==> src/rtl/multicycle_ctrl_if.sv <==
// multicycle_ctrl_if: decode inputs, memory handshake and control outputs between controller and datapath
interface multicycle_ctrl_if;
  logic [6:0] op;
  logic [2:0] funct3;
  logic       funct7b5;
  logic       zero;
  logic       mem_ready;
  logic       mem_req;
  logic       mem_write;
  logic       adr_src;
  logic       ir_write;
  logic       pc_write;
  logic       reg_write;
  logic [1:0] result_src;
  logic [1:0] alu_src_a;
  logic [1:0] alu_src_b;
  logic [1:0] imm_src;
  logic [2:0] alu_ctrl;
  logic       illegal;
  logic       timeout;
  logic [3:0] state;
  modport master (
    input  op, funct3, funct7b5, zero, mem_ready,
    output mem_req, mem_write, adr_src, ir_write, pc_write, reg_write,
           result_src, alu_src_a, alu_src_b, imm_src, alu_ctrl, illegal, timeout, state
  );
  modport slave (
    output op, funct3, funct7b5, zero, mem_ready,
    input  mem_req, mem_write, adr_src, ir_write, pc_write, reg_write,
           result_src, alu_src_a, alu_src_b, imm_src, alu_ctrl, illegal, timeout, state
  );
endinterface

==> src/rtl/multicycle_ctrl.sv <==
// multicycle_ctrl: Moore control FSM sequencing the multicycle RV32I-subset datapath
module multicycle_ctrl #(
  parameter int WAIT_LIMIT = 0,
  parameter int WAIT_W     = 8
) (
  input  logic              i_clk,
  input  logic              i_resetn,
  multicycle_ctrl_if.master bus
);
  typedef enum logic [3:0] {
    S_FETCH    = 4'd0,
    S_DECODE   = 4'd1,
    S_MEMADR   = 4'd2,
    S_MEMREAD  = 4'd3,
    S_MEMWB    = 4'd4,
    S_MEMWRITE = 4'd5,
    S_EXECR    = 4'd6,
    S_EXECI    = 4'd7,
    S_ALUWB    = 4'd8,
    S_BEQ      = 4'd9,
    S_JAL      = 4'd10,
    S_TRAP     = 4'd15
  } state_t;
  state_t            r_state, w_next;
  logic [WAIT_W-1:0] r_cnt, w_cnt_inc;
  logic              r_timeout;
  logic              w_mem, w_expire, w_alu_ok;
  logic [2:0]        w_alu_dec, w_alu_ctrl;
  logic              w_mem_req, w_mem_write, w_ir_write, w_pc_write, w_reg_write, w_adr_src;
  logic [1:0]        w_result_src, w_src_a, w_src_b;
  assign w_mem     = (r_state == S_FETCH) || (r_state == S_MEMREAD) || (r_state == S_MEMWRITE);
  assign w_cnt_inc = r_cnt + 1'b1;
  assign w_expire  = (WAIT_LIMIT != 0) && w_mem && !bus.mem_ready && (w_cnt_inc == WAIT_W'(WAIT_LIMIT));
  // State, wait counter and sticky timeout flag; the counter only runs while a memory state is stalled
  always_ff @(posedge i_clk or negedge i_resetn) begin
    if (!i_resetn) begin
      r_state   <= S_FETCH;
      r_cnt     <= '0;
      r_timeout <= 1'b0;
    end else begin
      r_state   <= w_next;
      r_cnt     <= (w_mem && !bus.mem_ready) ? w_cnt_inc : '0;
      if (w_expire) r_timeout <= 1'b1;
    end
  end
  // ALU operation from funct3; sub only for R-type with funct7b5, unsupported funct3 flagged
  always_comb begin
    w_alu_ok  = 1'b1;
    w_alu_dec = 3'b010;
    case (bus.funct3)
      3'b000:  w_alu_dec = (bus.op[5] && bus.funct7b5) ? 3'b110 : 3'b010;
      3'b010:  w_alu_dec = 3'b111;
      3'b110:  w_alu_dec = 3'b001;
      3'b111:  w_alu_dec = 3'b000;
      default: w_alu_ok  = 1'b0;
    endcase
  end
  // Next-state and Moore outputs; only the fetch strobes look at mem_ready
  always_comb begin
    w_next       = r_state;
    w_mem_req    = 1'b0;
    w_mem_write  = 1'b0;
    w_adr_src    = 1'b0;
    w_ir_write   = 1'b0;
    w_pc_write   = 1'b0;
    w_reg_write  = 1'b0;
    w_result_src = 2'b00;
    w_src_a      = 2'b00;
    w_src_b      = 2'b00;
    w_alu_ctrl   = 3'b010;
    case (r_state)
      S_FETCH: begin
        w_mem_req    = 1'b1;
        w_src_b      = 2'b10;
        w_result_src = 2'b10;
        w_ir_write   = bus.mem_ready;
        w_pc_write   = bus.mem_ready;
        w_next       = w_expire ? S_TRAP : bus.mem_ready ? S_DECODE : S_FETCH;
      end
      S_DECODE: begin
        w_src_a = 2'b01;
        w_src_b = 2'b01;
        case (bus.op)
          7'b0000011, 7'b0100011: w_next = S_MEMADR;
          7'b0110011:             w_next = S_EXECR;
          7'b0010011:             w_next = S_EXECI;
          7'b1100011:             w_next = (bus.funct3 == 3'b000) ? S_BEQ : S_TRAP;
          7'b1101111:             w_next = S_JAL;
          default:                w_next = S_TRAP;
        endcase
      end
      S_MEMADR: begin
        w_src_a = 2'b10;
        w_src_b = 2'b01;
        w_next  = bus.op[5] ? S_MEMWRITE : S_MEMREAD;
      end
      S_MEMREAD: begin
        w_mem_req = 1'b1;
        w_adr_src = 1'b1;
        w_next    = w_expire ? S_TRAP : bus.mem_ready ? S_MEMWB : S_MEMREAD;
      end
      S_MEMWB: begin
        w_result_src = 2'b01;
        w_reg_write  = 1'b1;
        w_next       = S_FETCH;
      end
      S_MEMWRITE: begin
        w_mem_req   = 1'b1;
        w_mem_write = 1'b1;
        w_adr_src   = 1'b1;
        w_next      = w_expire ? S_TRAP : bus.mem_ready ? S_FETCH : S_MEMWRITE;
      end
      S_EXECR, S_EXECI: begin
        w_src_a    = 2'b10;
        w_src_b    = (r_state == S_EXECI) ? 2'b01 : 2'b00;
        w_alu_ctrl = w_alu_dec;
        w_next     = w_alu_ok ? S_ALUWB : S_TRAP;
      end
      S_ALUWB: begin
        w_reg_write = 1'b1;
        w_next      = S_FETCH;
      end
      S_BEQ: begin
        w_src_a    = 2'b10;
        w_alu_ctrl = 3'b110;
        w_pc_write = bus.zero;
        w_next     = S_FETCH;
      end
      S_JAL: begin
        w_src_a    = 2'b01;
        w_src_b    = 2'b10;
        w_pc_write = 1'b1;
        w_next     = S_ALUWB;
      end
      default: w_next = S_TRAP;
    endcase
  end
  assign bus.mem_req    = w_mem_req & i_resetn;
  assign bus.mem_write  = w_mem_write & i_resetn;
  assign bus.ir_write   = w_ir_write & i_resetn;
  assign bus.pc_write   = w_pc_write & i_resetn;
  assign bus.reg_write  = w_reg_write & i_resetn;
  assign bus.adr_src    = w_adr_src;
  assign bus.result_src = w_result_src;
  assign bus.alu_src_a  = w_src_a;
  assign bus.alu_src_b  = w_src_b;
  assign bus.alu_ctrl   = w_alu_ctrl;
  assign bus.illegal    = (r_state == S_TRAP);
  assign bus.timeout    = r_timeout & (r_state == S_TRAP);
  assign bus.state      = r_state;
  assign bus.imm_src    = (bus.op == 7'b0100011) ? 2'b01 :
                          (bus.op == 7'b1100011) ? 2'b10 :
                          (bus.op == 7'b1101111) ? 2'b11 : 2'b00;
endmodule

==> src/flat_wrapper.sv <==
// flat-port wrapper written by rule: the top's interface ports become plain ports
module multicycle_ctrl_flat 
#(
  parameter int WAIT_LIMIT = 0,
  parameter int WAIT_W     = 8
)
  (i_clk, i_resetn, bus_op, bus_funct3, bus_funct7b5, bus_zero, bus_mem_ready, bus_mem_req, bus_mem_write, bus_adr_src, bus_ir_write, bus_pc_write, bus_reg_write, bus_result_src, bus_alu_src_a, bus_alu_src_b, bus_imm_src, bus_alu_ctrl, bus_illegal, bus_timeout, bus_state);
  multicycle_ctrl_if bus_i ();
  input  logic i_clk;
  input  logic i_resetn;
  input wire logic [$bits(bus_i.op)-1:0] bus_op;
  input wire logic [$bits(bus_i.funct3)-1:0] bus_funct3;
  input wire logic [$bits(bus_i.funct7b5)-1:0] bus_funct7b5;
  input wire logic [$bits(bus_i.zero)-1:0] bus_zero;
  input wire logic [$bits(bus_i.mem_ready)-1:0] bus_mem_ready;
  output wire logic [$bits(bus_i.mem_req)-1:0] bus_mem_req;
  output wire logic [$bits(bus_i.mem_write)-1:0] bus_mem_write;
  output wire logic [$bits(bus_i.adr_src)-1:0] bus_adr_src;
  output wire logic [$bits(bus_i.ir_write)-1:0] bus_ir_write;
  output wire logic [$bits(bus_i.pc_write)-1:0] bus_pc_write;
  output wire logic [$bits(bus_i.reg_write)-1:0] bus_reg_write;
  output wire logic [$bits(bus_i.result_src)-1:0] bus_result_src;
  output wire logic [$bits(bus_i.alu_src_a)-1:0] bus_alu_src_a;
  output wire logic [$bits(bus_i.alu_src_b)-1:0] bus_alu_src_b;
  output wire logic [$bits(bus_i.imm_src)-1:0] bus_imm_src;
  output wire logic [$bits(bus_i.alu_ctrl)-1:0] bus_alu_ctrl;
  output wire logic [$bits(bus_i.illegal)-1:0] bus_illegal;
  output wire logic [$bits(bus_i.timeout)-1:0] bus_timeout;
  output wire logic [$bits(bus_i.state)-1:0] bus_state;
  assign bus_i.op = bus_op;
  assign bus_i.funct3 = bus_funct3;
  assign bus_i.funct7b5 = bus_funct7b5;
  assign bus_i.zero = bus_zero;
  assign bus_i.mem_ready = bus_mem_ready;
  assign bus_mem_req = bus_i.mem_req;
  assign bus_mem_write = bus_i.mem_write;
  assign bus_adr_src = bus_i.adr_src;
  assign bus_ir_write = bus_i.ir_write;
  assign bus_pc_write = bus_i.pc_write;
  assign bus_reg_write = bus_i.reg_write;
  assign bus_result_src = bus_i.result_src;
  assign bus_alu_src_a = bus_i.alu_src_a;
  assign bus_alu_src_b = bus_i.alu_src_b;
  assign bus_imm_src = bus_i.imm_src;
  assign bus_alu_ctrl = bus_i.alu_ctrl;
  assign bus_illegal = bus_i.illegal;
  assign bus_timeout = bus_i.timeout;
  assign bus_state = bus_i.state;
  multicycle_ctrl #(.WAIT_LIMIT(WAIT_LIMIT), .WAIT_W(WAIT_W)) u_core (.i_clk(i_clk), .i_resetn(i_resetn), .bus(bus_i));
endmodule
==> config.mk <==
export PLATFORM = asap7
export DESIGN_NAME = multicycle_ctrl_flat
export DESIGN_NICKNAME = d
export VERILOG_FILES = /design/src/rtl/multicycle_ctrl_if.sv /design/src/rtl/multicycle_ctrl.sv /design/src/flat_wrapper.sv
export SDC_FILE = /design/constraint.sdc
export NUM_CORES = 1
export LEC_CHECK = 0
export BUFFER_PORTS_ARGS = -buffer_cell BUFx2_ASAP7_75t_R
export CAP_MARGIN = 5
export CELL_PAD_IN_SITES_DETAIL_PLACEMENT = 0
export CELL_PAD_IN_SITES_GLOBAL_PLACEMENT = 1
export CORE_ASPECT_RATIO = 0.7
export CORE_UTILIZATION = 31
export CORNER = TC
export CTS_BUF_LIST = BUFx2_ASAP7_75t_R
export DETAILED_ROUTE_END_ITERATION = 10
export PLACE_DENSITY_LB_ADDON = 0.15
export SLEW_MARGIN = 20
export SYNTH_ARGS = -nofsm -noshare
export SYNTH_HDL_FRONTEND = slang
export SYNTH_SLANG_ARGS = --single-unit
==> constraint.sdc <==
# times in ps, capacitances in fF
create_clock -name i_clk -period 267 [get_ports i_clk]
set_input_delay 80.1 -clock i_clk [delete_from_list [all_inputs] [get_ports i_clk]]
set_output_delay 80.1 -clock i_clk [all_outputs]
set_load 5 [all_outputs]
After elaboration in Yosys (flattened, before gate mapping)
Cells that the tools add are included.
{"block": "op_classes", "reduce_logical": 14, "n_mux": 25, "bitwise": 5, "n_eq_ne": 20}
{"cell": "$pmux W4 S8", "count": 1}
{"cell": "$pmux W4 S5", "count": 1}
{"cell": "$mux W3", "count": 6}
{"cell": "$eq A4 B3 Y1 const B", "count": 4}
{"cell": "$eq A4 B4 Y1 const B", "count": 4}
{"cell": "$eq A7 B6 Y1 const B", "count": 2}
{"cell": "$eq A7 B7 Y1 const B", "count": 2}
{"cell": "$reduce_or A2 Y1", "count": 7}
{"cell": "$pmux W3 S4", "count": 1}
{"cell": "$eq A4 B2 Y1 const B", "count": 2}
{"cell": "$mux W1", "count": 8}
{"cell": "$pmux W2 S2", "count": 2}
{"cell": "$reduce_or A4 Y1", "count": 2}
{"cell": "$eq A7 B2 Y1 const B", "count": 1}
{"cell": "$eq A7 B5 Y1 const B", "count": 1}
{"cell": "$eq A3 B3 Y1 const B", "count": 2}
{"cell": "$mux W2", "count": 3}
{"cell": "$pmux W2 S3", "count": 1}
{"cell": "$pmux W3 S2", "count": 1}
{"cell": "$reduce_or A3 Y1", "count": 2}
{"cell": "$and A1 B1 Y1", "count": 5}
{"cell": "$eq A4 B1 Y1 const B", "count": 1}
{"cell": "$logic_not A4 Y1", "count": 1}
{"cell": "$eq A3 B2 Y1 const B", "count": 1}
{"cell": "3 further kinds", "count": 3}
{"block": "word_totals", "register_bits": 4}

Longest topological paths before layout
Gate-level depths: netlist of the first run.
{"block": "depth", "ltp_word": 5, "depth_mapped": 5}

Worst setup path after synthesis of the first run
OpenSTA, ideal clock, no wires.
{"block": "synth_path", "path_kind": "flip-flop to output port", "startpoint": "register u_core.r_state[1] (netlist: u_core.bus.state[1])", "endpoint": "output port bus_mem_req", "setup_slack_ps": -32.2, "n_path_buf": 1, "arrival_ps": 219.1, "stages_incl_launch_ff": 5, "path_cell_list": "DFFASRHQNx1 BUFx3 XOR2x2 AND3x2 OA21x2"}
{"block": "synth_between", "elab_chain_len": 4, "elab_cells_between_ends": 6, "classes_between": "eq/ne: 2; mux: 1; bitwise: 1; reduce/logical: 2"}
{"item": "from (decl)", "line_no": "multicycle_ctrl.sv:24", "source": "state_t r_state, w_next;"}
{"item": "from (signal assigned)", "line_no": "multicycle_ctrl.sv:41", "source": "r_state <= w_next;"}
{"item": "$eq A4 B3 Y1 (tied with other cells)"}
{"item": "$reduce_or A3 Y1 (no line) *"}
{"item": "$mux W1 *", "line_no": "multicycle_ctrl.sv:71", "source": "case (r_state)"}
{"item": "$and A1 B1 Y1 *", "line_no": "multicycle_ctrl.sv:138", "source": "assign bus.mem_req = w_mem_req & i_resetn;"}
{"item": "to (decl)", "line_no": "flat_wrapper.sv:16", "source": "output wire logic [$bits(bus_i.mem_req)-1:0] bus_mem_req;"}
Every way passes the cells marked *; elsewhere a longest branch is shown, timed or not.

Final worst setup path of the first run
{"block": "layout_path", "startpoint": "register u_core.r_state[1] (netlist: u_core.bus.state[1])", "endpoint": "output port bus_pc_write"}
{"block": "layout_between", "elab_chain_len": 3, "elab_cells_between_ends": 5, "classes_between": "eq/ne: 2; mux: 1; bitwise: 1; reduce/logical: 1"}
{"item": "$eq A4 B4 Y1 / $logic_not A4 Y1 (equally long branches)", "line_no": "multicycle_ctrl.sv:71"}
{"item": "$pmux W1 S3 *", "line_no": "multicycle_ctrl.sv:71"}
{"item": "$and A1 B1 Y1 *", "line_no": "multicycle_ctrl.sv:141", "source": "assign bus.pc_write = w_pc_write & i_resetn;"}
{"item": "to (decl)", "line_no": "flat_wrapper.sv:20", "source": "output wire logic [$bits(bus_i.pc_write)-1:0] bus_pc_write;"}
Marked as above.

==> impl_metrics.env, run 1 <==
export IMPL_status="finished with violations"
export IMPL_violations="setup timing"
export IMPL_cp_common_cell="BUFx6f"
export IMPL_wl_per_cell_microns=1.46
export IMPL_via_per_inst=5.86
export IMPL_ioPinCount=38
export IMPL_stdcell_count=202
export IMPL_die_y_microns=6.68
export IMPL_synth_largest_area_cell="DFFASRHQNx1"
export IMPL_cts_max_level=1
export IMPL_grt_max_degree=15
export IMPL_die_area_sq_um=57.9
export IMPL_avgSynthCellArea_sq_um=0.102
export IMPL_grt_ovfl_total=0
export IMPL_rsz0062_at_grt="yes"
export IMPL_hold_viol=0
export IMPL_critical_path_class="reg2out"
export IMPL_cts_root_buf="BUFx2"
export IMPL_finalMaxSlewViolations=0
export IMPL_vdd_ir_drop_max_mv=5.91
export IMPL_synth_seq_cells=4
export IMPL_ys_types=26
export IMPL_slew_limit_headroom=0.822
export IMPL_max_freq_ghz=3.13
export IMPL_setup_viol_count_final=19
export IMPL_ys_warn_count=1
export IMPL_gp_congestion=0.493
export IMPL_drt_total_wl_microns=295
export IMPL_drtIter0Drc=23
export IMPL_r2r_cells=8
export IMPL_clk_latency_ps=34
export IMPL_critPathRequiredTime_ps=187
export IMPL_synth_top_area_frac=0.157
export IMPL_end_kind="primary output"
export IMPL_drive_above_1_share=0.637
export IMPL_rrSetupSlack_ps=7
export IMPL_synth_seq_area_share=0.157
export IMPL_fin_setup_tns_ps=-679
export IMPL_setup_ws_ps=-52.6
export IMPL_path_clk_slew_ps=9
export IMPL_dp_cells=187
export IMPL_ctsLongestPathBuffers=2
export IMPL_whs_ps=63.9
export IMPL_largest_reg_flops=4
export IMPL_diodes=0
export IMPL_port_buffers=36
export IMPL_cp_slowest_cell="DFFASRHQNx1"
export IMPL_r2r_start="u_core.bus.state[2]"
export IMPL_first_global_vias=1109
export IMPL_grt_usage=0.0661
export IMPL_dp_hpwl_microns=238
export IMPL_worstSetupStartpointType="flip-flop"
export IMPL_placeableCoreArea_sq_um=30.5
export IMPL_p_leak_nw=20.8
export IMPL_nets=185
export IMPL_cp_depth=6
export IMPL_dr_total_vias=1183
export IMPL_slowest_delay_ps=59
export IMPL_path_cells="BUFx6f, AND2x2, AO21x1, AO32x1, AND3x4, BUFx6f"
export IMPL_rr_endpoint="u_core.bus.state[1]"
export IMPL_synth_area_sq_um=9.68
export IMPL_cts_inserted_buffers=3
export IMPL_area_growth_synth_to_final_pct=98.2
export IMPL_cp_buffers_inverters=2
export IMPL_critical_path_top_delay_family="flip-flops"
export IMPL_cts_sinks=4
export IMPL_holdCritPathClass="in2async"
export IMPL_rows=17
export IMPL_clock_skew_ps=1.16
export IMPL_cts_tree="done"
export IMPL_powerDensity_nw_per_um2=26100
export IMPL_arrival_ps=240
export IMPL_drtPass1Iterations=4
export IMPL_drcViolationCount=0
export IMPL_grt_pass1_wl_microns=491
export IMPL_tightest_slew_ps=56.9
export IMPL_synthTopCellsByArea="DFFASRHQNx1, AND3x1, AND2x2"
export IMPL_synthCells=95
export IMPL_cap_violations=0
export IMPL_startpoint="u_core.bus.state[1]"
export IMPL_min_period_ps=320
export IMPL_min_period_over_period=1.20
export IMPL_path_max_fanout=7
export IMPL_endpoint="bus_pc_write"
export IMPL_die_w_microns=8.68
export IMPL_final_antenna_net_count=0
export IMPL_initial_core_util=0.318
-- Yosys cell counts (all sizes together) --
cell,instances
DFFASRHQN,4
OR4,3
OR5,1
AND3,15
TIELO,1
AO21,7
NOR2,6
OR3,4
BUF,6
NAND2,2
AND5,2
AO32,2
TIEHI,1
AND2,8
OA211,3
AOI211,1
NOR3,1
INV,13
XOR2,2
AO221,1
AND4,4
OA21,6
OAI21,2
-- per-stage QoR --
stage / util / area (sq um) / setup WS, ps / power (mW)
2_1_floorplan: - / 10.5 / -20.1 / 0.292
3_3_place_gp: 0.520 / 15.9 / -42.0 / 0.393
3_5_place_dp: 0.520 / 15.9 / -43.9 / 0.394
4_1_cts: 0.616 / 18.8 / -53.9 / 0.493
5_1_grt: 0.629 / 19.2 / -60.8 / 0.518
6_report: 0.629 / 19.2 / -52.6 / 0.500
-- cell usage in the layout, fill, tap and decap left out, types with 4 or more instances in the layout --
master,synthesis,routed
BUFx3,3,34
BUFx2,3,19
BUFx6f,0,19
INVx1,10,9
AND3x1,14,9
AND2x2,8,8
AO21x1,7,7
OA21x2,6,6
NOR2x1,6,5
AND4x1,4,4
AND3x4,0,4
OR3x1,4,4
BUFx12f,0,4
DFFASRHQNx1,4,4
TIEHIx1,1,4
-- logic make-up after synthesis --
logic type / after synthesis / share of synthesized area
flip-flops: 4 / 0.157
AO/OA/AOI/OAI: 22 / 0.244
buffers and inverters: 19 / 0.113
AND/OR/NAND/NOR: 46 / 0.444
XOR/XNOR: 2 / 0.0331
other: 2 / 0.00904
-- worst min path at each step --
stage | depth (start not counted) | slack, ps | end
4_1_cts | 2 | 64 | u_core.bus.state[3]
6_report | 2 | 64 | u_core.bus.state[3]
2_1_floorplan | 0 | 59 | u_core.bus.state[0]
3_3_place_gp | 2 | 101 | u_core.bus.state[3]
5_1_grt | 2 | 63 | u_core.bus.state[3]
3_5_place_dp | 2 | 101 | u_core.bus.state[3]
-- where the power goes --
group	switching (mW)	internal (mW)
Sequential	0.0106	0.0328
Combinational	0.202	0.236
Clock	0.00691	0.0113
-- per-layer routing --
layer  part of all wire  track usage  wire length (microns)  vias to the layer above
M1                    -            -                      -                      480
M2                 0.39        0.140                    115                      596
M3                 0.44        0.125                    129                       78
M4                0.088       0.0273                     26                       29
M5                0.081       0.0340                     24                        0
M6                    0            0                      0                        0
M7                    0            0                      0                        -
-- layout make-up --
type / count / area, sq um
inverter: 13 / 0.700
tap: 34 / 0.991
tie: 5 / 0.219
fill: 168 / 11.3
sequential: 4 / 1.52
timing repair buffer: 73 / 7.96
clock buffer: 3 / 0.219
multi-input combinational: 70 / 7.58
-- timing repair --
action	CTS	global route
resized for setup	55	5
setup buffers	11	2
pin swaps	9	6
cloned	0	0
hold buffers	0	0
endpoints found under the setup margin	19	20
(Power assumes the default switching activity.)
==> run 2: changes to the inputs <==
--- a/config.mk
+++ b/config.mk
@@ -5,6 +5,7 @@
 export SDC_FILE = /design/constraint.sdc
 export NUM_CORES = 1
 export LEC_CHECK = 0
+export ABC_AREA = 0
 export BUFFER_PORTS_ARGS = -buffer_cell BUFx2_ASAP7_75t_R
 export CAP_MARGIN = 5
 export CELL_PAD_IN_SITES_DETAIL_PLACEMENT = 0
@@ -15,6 +16,7 @@
 export CTS_BUF_LIST = BUFx2_ASAP7_75t_R
 export DETAILED_ROUTE_END_ITERATION = 10
 export PLACE_DENSITY_LB_ADDON = 0.15
+export SETUP_SLACK_MARGIN = 30.0
 export SLEW_MARGIN = 20
 export SYNTH_ARGS = -nofsm -noshare
 export SYNTH_HDL_FRONTEND = slang
==> impl_metrics.env, run 2 (synthesis gave the netlist of run 1 again) <==
export IMPL_status="finished with violations"
export IMPL_violations="setup timing"
export IMPL_drtPass1Iterations=3
export IMPL_grt_max_degree=8
export IMPL_slowest_delay_ps=59
export IMPL_clk_latency_ps=34
export IMPL_final_common_cell="BUFx3"
export IMPL_rsz0062_at_grt="yes"
export IMPL_worstSetupStartpointType="flip-flop"
export IMPL_final_cell_area_sq_um=21.2
export IMPL_clock_skew_ps=1.19
export IMPL_initial_core_util=0.318
export IMPL_via_per_inst=5.89
export IMPL_drive_above_1_share=0.686
export IMPL_placeableCoreArea_sq_um=30.5
export IMPL_cts_root_buf="BUFx2"
export IMPL_nets=192
export IMPL_arrival_ps=237
export IMPL_end_kind="primary output"
export IMPL_finalMaxSlewViolations=0
export IMPL_powerDensity_nw_per_um2=27300
export IMPL_die_y_microns=6.68
export IMPL_setup_viol_count_final=18
export IMPL_dp_hpwl_microns=240
export IMPL_ctsLongestPathBuffers=2
export IMPL_cts_hold_fix_buffers=0
export IMPL_min_period_ps=317
export IMPL_largest_reg_flops=4
export IMPL_grt_usage=0.0714
export IMPL_area_growth_synth_to_final_pct=119
export IMPL_dr_total_vias=1231
export IMPL_critPathRequiredTime_ps=187
export IMPL_die_w_microns=8.68
export IMPL_cts_sinks=4
export IMPL_gp_congestion=0.482
export IMPL_critical_path_class="reg2out"
export IMPL_diodes=0
export IMPL_drcViolationCount=0
export IMPL_critical_path_top_delay_family="flip-flops"
export IMPL_cp_depth=6
export IMPL_drtIter0Drc=23
export IMPL_cts_inserted_buffers=3
export IMPL_min_period_over_period=1.19
export IMPL_dp_slack_ps=-43.1
export IMPL_p_leak_nw=23.9
export IMPL_final_antenna_net_count=0
export IMPL_setup_ws_ps=-49.8
export IMPL_cts_tree="done"
export IMPL_stdcell_count=209
export IMPL_cp_slowest_cell="DFFASRHQNx1"
export IMPL_port_buffers=36
export IMPL_rows=17
export IMPL_ioPinCount=38
export IMPL_hold_viol=0
export IMPL_max_freq_ghz=3.16
export IMPL_r2r_cells=7
export IMPL_path_cells="BUFx6f, AND2x4, AO21x1, AO32x1, AND3x4, BUFx6f"
export IMPL_cap_violations=0
export IMPL_path_clk_slew_ps=9
export IMPL_grt_ovfl_total=0
export IMPL_tightest_slew_ps=57.4
export IMPL_grt_pass1_wl_microns=524
export IMPL_layout_common_cells="BUFx3, BUFx6f, BUFx2, INVx1, AND3x4"
export IMPL_path_max_fanout=5
export IMPL_vdd_ir_drop_max_mv=7.36
export IMPL_cp_common_cell="BUFx6f"
export IMPL_die_area_sq_um=57.9
export IMPL_wl_per_cell_microns=1.65
export IMPL_slew_limit_headroom=0.821
export IMPL_final_util=0.696
export IMPL_holdCritPathClass="in2async"
export IMPL_whs_ps=65.8
export IMPL_dpl_cell_area_sq_um=16.8
export IMPL_cp_buffers_inverters=2
export IMPL_first_global_vias=1222
export IMPL_drt_total_wl_microns=345
export IMPL_dp_cells=192
export IMPL_cts_max_level=1
-- run 2: cell count changes in the layout (fill, tap and decap cells not counted), sizes merged --
cell,before,now
BUF,76,83
-- run 2: layer usage --
metal	wire, microns	up-vias	global-route usage
M6	0	0	0
M7	0	-	0
M2	133	641	0.151
M4	32	31	0.0350
M1	-	493	-
M5	24	0	0.0309
M3	155	66	0.135
-- run 2: where the power goes --
group / internal [mW] / leakage [nW] / switching (mW)
sequential: 0.0328 / 0.701 / 0.00794
combinational: 0.290 / 23.0 / 0.231
clock: 0.0113 / 0.205 / 0.00671
-- run 2: final cells by class --
type | instances | area (sq um)
Tap cell | 34 | 0.991
Multi-Input combinational cell | 70 | 8.41
Inverter | 13 | 0.758
Tie cell | 5 | 0.219
Timing Repair Buffer | 80 | 9.10
Clock buffer | 3 | 0.219
Sequential cell | 4 | 1.52
Fill cell | 156 | 9.27
-- run 2: worst register-to-register path, delay by kind of cell, from the launching register on --
kind / cells / stage delay [ps]
buf+inv: 4 / 78
compound gates: 1 / 37
simple gates: 2 / 61
flops: 1 / 75
-- run 2: final timing paths --
check	to	startpoint	slack (ps)
worst min-delay path	u_core.bus.state[2]	i_resetn	66
max in group asynchronous	u_core.bus.state[1]	i_resetn	184
min in group i_clk	u_core.bus.state[0]	bus_mem_ready	113
worst max register to register	u_core.bus.state[1]	u_core.bus.state[0]	10
worst max-delay path	bus_pc_write	u_core.bus.state[1]	-50
worst min register to register	u_core.bus.state[3]	u_core.bus.state[2]	127
-- run 2: through the flow --
step,setup TNS [ps],power [mW]
floorplan,-39.6,0.307
global placement,-207,0.415
detailed placement,-219,0.415
CTS,-599,0.557
global route,-758,0.596
finish,-646,0.580
-- run 2: what timing repair did --
item                       in CTS  in global routing
resized for setup              87                  8
setup endpoints to repair      25                 24
pin swaps                      17                 10
gates cloned                    1                  0
setup buffers                  10                  3
==> run 3: changes to the inputs <==
--- a/config.mk
+++ b/config.mk
@@ -11,11 +11,12 @@
 export CELL_PAD_IN_SITES_DETAIL_PLACEMENT = 0
 export CELL_PAD_IN_SITES_GLOBAL_PLACEMENT = 1
 export CORE_ASPECT_RATIO = 0.7
-export CORE_UTILIZATION = 31
+export CORE_UTILIZATION = 25
 export CORNER = TC
 export CTS_BUF_LIST = BUFx2_ASAP7_75t_R
 export DETAILED_ROUTE_END_ITERATION = 10
 export PLACE_DENSITY_LB_ADDON = 0.15
+export RECOVER_POWER = 100
 export SETUP_SLACK_MARGIN = 30.0
 export SLEW_MARGIN = 20
 export SYNTH_ARGS = -nofsm -noshare
==> impl_metrics.env, run 3 (synthesis gave the netlist of run 1 again) <==
export IMPL_status="finished with violations"
export IMPL_violations="setup timing"
export IMPL_grt_pass1_wl_microns=518
export IMPL_hold_viol=0
export IMPL_drcViolationCount=0
export IMPL_min_period_over_period=1.22
export IMPL_clk_latency_ps=34
export IMPL_nFillCells=210
export IMPL_placeableCoreArea_sq_um=36.0
export IMPL_rows=18
export IMPL_r2r_cells=7
export IMPL_slew_limit_headroom=0.836
export IMPL_grt_usage=0.0594
export IMPL_p_leak_nw=24.4
export IMPL_arrival_ps=245
export IMPL_max_freq_ghz=3.07
export IMPL_final_util=0.590
export IMPL_dp_hpwl_microns=259
export IMPL_rsz0062_at_grt="yes"
export IMPL_worstSetupStartpointType="flip-flop"
export IMPL_grt_max_degree=8
export IMPL_cts_inserted_buffers=3
export IMPL_holdCritPathClass="in2async"
export IMPL_min_period_ps=326
export IMPL_initial_core_util=0.269
export IMPL_final_antenna_net_count=0
export IMPL_wl_per_cell_microns=1.52
export IMPL_ctsLongestPathBuffers=2
export IMPL_die_y_microns=7.21
export IMPL_r2r_start="u_core.bus.state[1]"
export IMPL_cts_sinks=4
export IMPL_drive_above_1_share=0.671
export IMPL_clock_skew_ps=1.50
export IMPL_area_growth_synth_to_final_pct=119
export IMPL_first_global_vias=1251
export IMPL_final_common_cell="BUFx3"
export IMPL_rrSetupSlack_ps=14
export IMPL_ioPinCount=38
export IMPL_vdd_ir_drop_max_mv=7.37
export IMPL_finalMaxSlewViolations=0
export IMPL_dp_slack_ps=-43.6
export IMPL_register_area_sq_um=1.52
export IMPL_setup_ws_ps=-58.5
export IMPL_via_per_inst=5.86
export IMPL_critical_path_class="reg2out"
export IMPL_cts_max_level=1
export IMPL_drt_total_wl_microns=317
export IMPL_grt_ovfl_total=0
export IMPL_nets=190
export IMPL_whs_ps=65.4
export IMPL_dr_total_vias=1225
export IMPL_gp_congestion=0.499
export IMPL_cts_tree="done"
export IMPL_rr_endpoint="u_core.bus.state[2]"
export IMPL_drtPass1Iterations=2
export IMPL_drtIter0Drc=10
export IMPL_setup_viol_count_final=19
export IMPL_path_max_fanout=6
export IMPL_tightest_slew_ps=52.5
export IMPL_path_clk_slew_ps=9
export IMPL_multi_input_area_sq_um=8.24
export IMPL_diodes=0
export IMPL_cap_violations=0
export IMPL_die_w_microns=9.44
export IMPL_die_area_sq_um=68.0
export IMPL_powerDensity_nw_per_um2=26400
export IMPL_layout_common_cells="BUFx3, BUFx6f, BUFx2, INVx1, AND3x1"
export IMPL_end_kind="primary output"
export IMPL_port_buffers=36
export IMPL_critPathRequiredTime_ps=187
export IMPL_cts_root_buf="BUFx2"
export IMPL_largest_reg_flops=4
[run 3: how the worst max path moves through the flow]
stage | from | end | depth (start not counted)
floorplan | u_core.bus.state[1] | bus_mem_req | 4
global placement | bus_op[0] | bus_imm_src[0] | 7
detailed placement | bus_op[1] | bus_imm_src[0] | 7
CTS | u_core.bus.state[1] | bus_mem_req | 5
global route | u_core.bus.state[1] | bus_mem_req | 5
finish | u_core.bus.state[1] | bus_mem_req | 5
[run 3: timing repair]
action                                  in CTS  in global routing
setup buffers                                6                  5
cloned                                       1                  0
resized for setup                           78                  7
endpoints found under the setup margin      24                 25
pin swaps                                   14                 10
hold buffers                                 0                  0
[run 3: layer usage]
metal	global-route usage	up-vias	part of all wire	wire, microns
M7	0	-	0	0
M5	0.0256	0	0.063	20
M3	0.110	81	0.43	136
M6	0	0	0	0
M1	-	489	-	-
M2	0.133	627	0.41	130
M4	0.0218	28	0.095	30
[run 3: final cells by class]
type	count	share of cell area
tie	5	0.0103
inverter	13	0.0357
clock buffer	3	0.0103
sequential	4	0.0714
tap	36	0.0495
multi-input combinational	70	0.388
timing repair buffer	78	0.435
[run 3: critical path, stage by stage (launching register included)]
cell,delay [ps]
DFFASRHQNx1,75
BUFx6f,31
XOR2x2,37
AND3x4,26
OA21x2,22
BUFx6f,19
[run 3: power breakdown]
part	total, mW	switching [mW]	internal [mW]
logic	0.502	0.222	0.280
clock network	0.0178	0.00654	0.0113
registers	0.0398	0.00705	0.0328
total	0.560	0.236	0.324
[run 3: stage by stage]
step / instances / instance area (sq um) / power, mW / TNS [ps]
finish: 209 / 21.2 / 0.560 / -745
global route: 209 / 21.2 / 0.576 / -855
CTS: 204 / 20.5 / 0.552 / -699
detailed placement: 194 / 17.0 / 0.424 / -253
global placement: 194 / 17.0 / 0.423 / -240
floorplan: 98 / 11.1 / 0.307 / -39.6
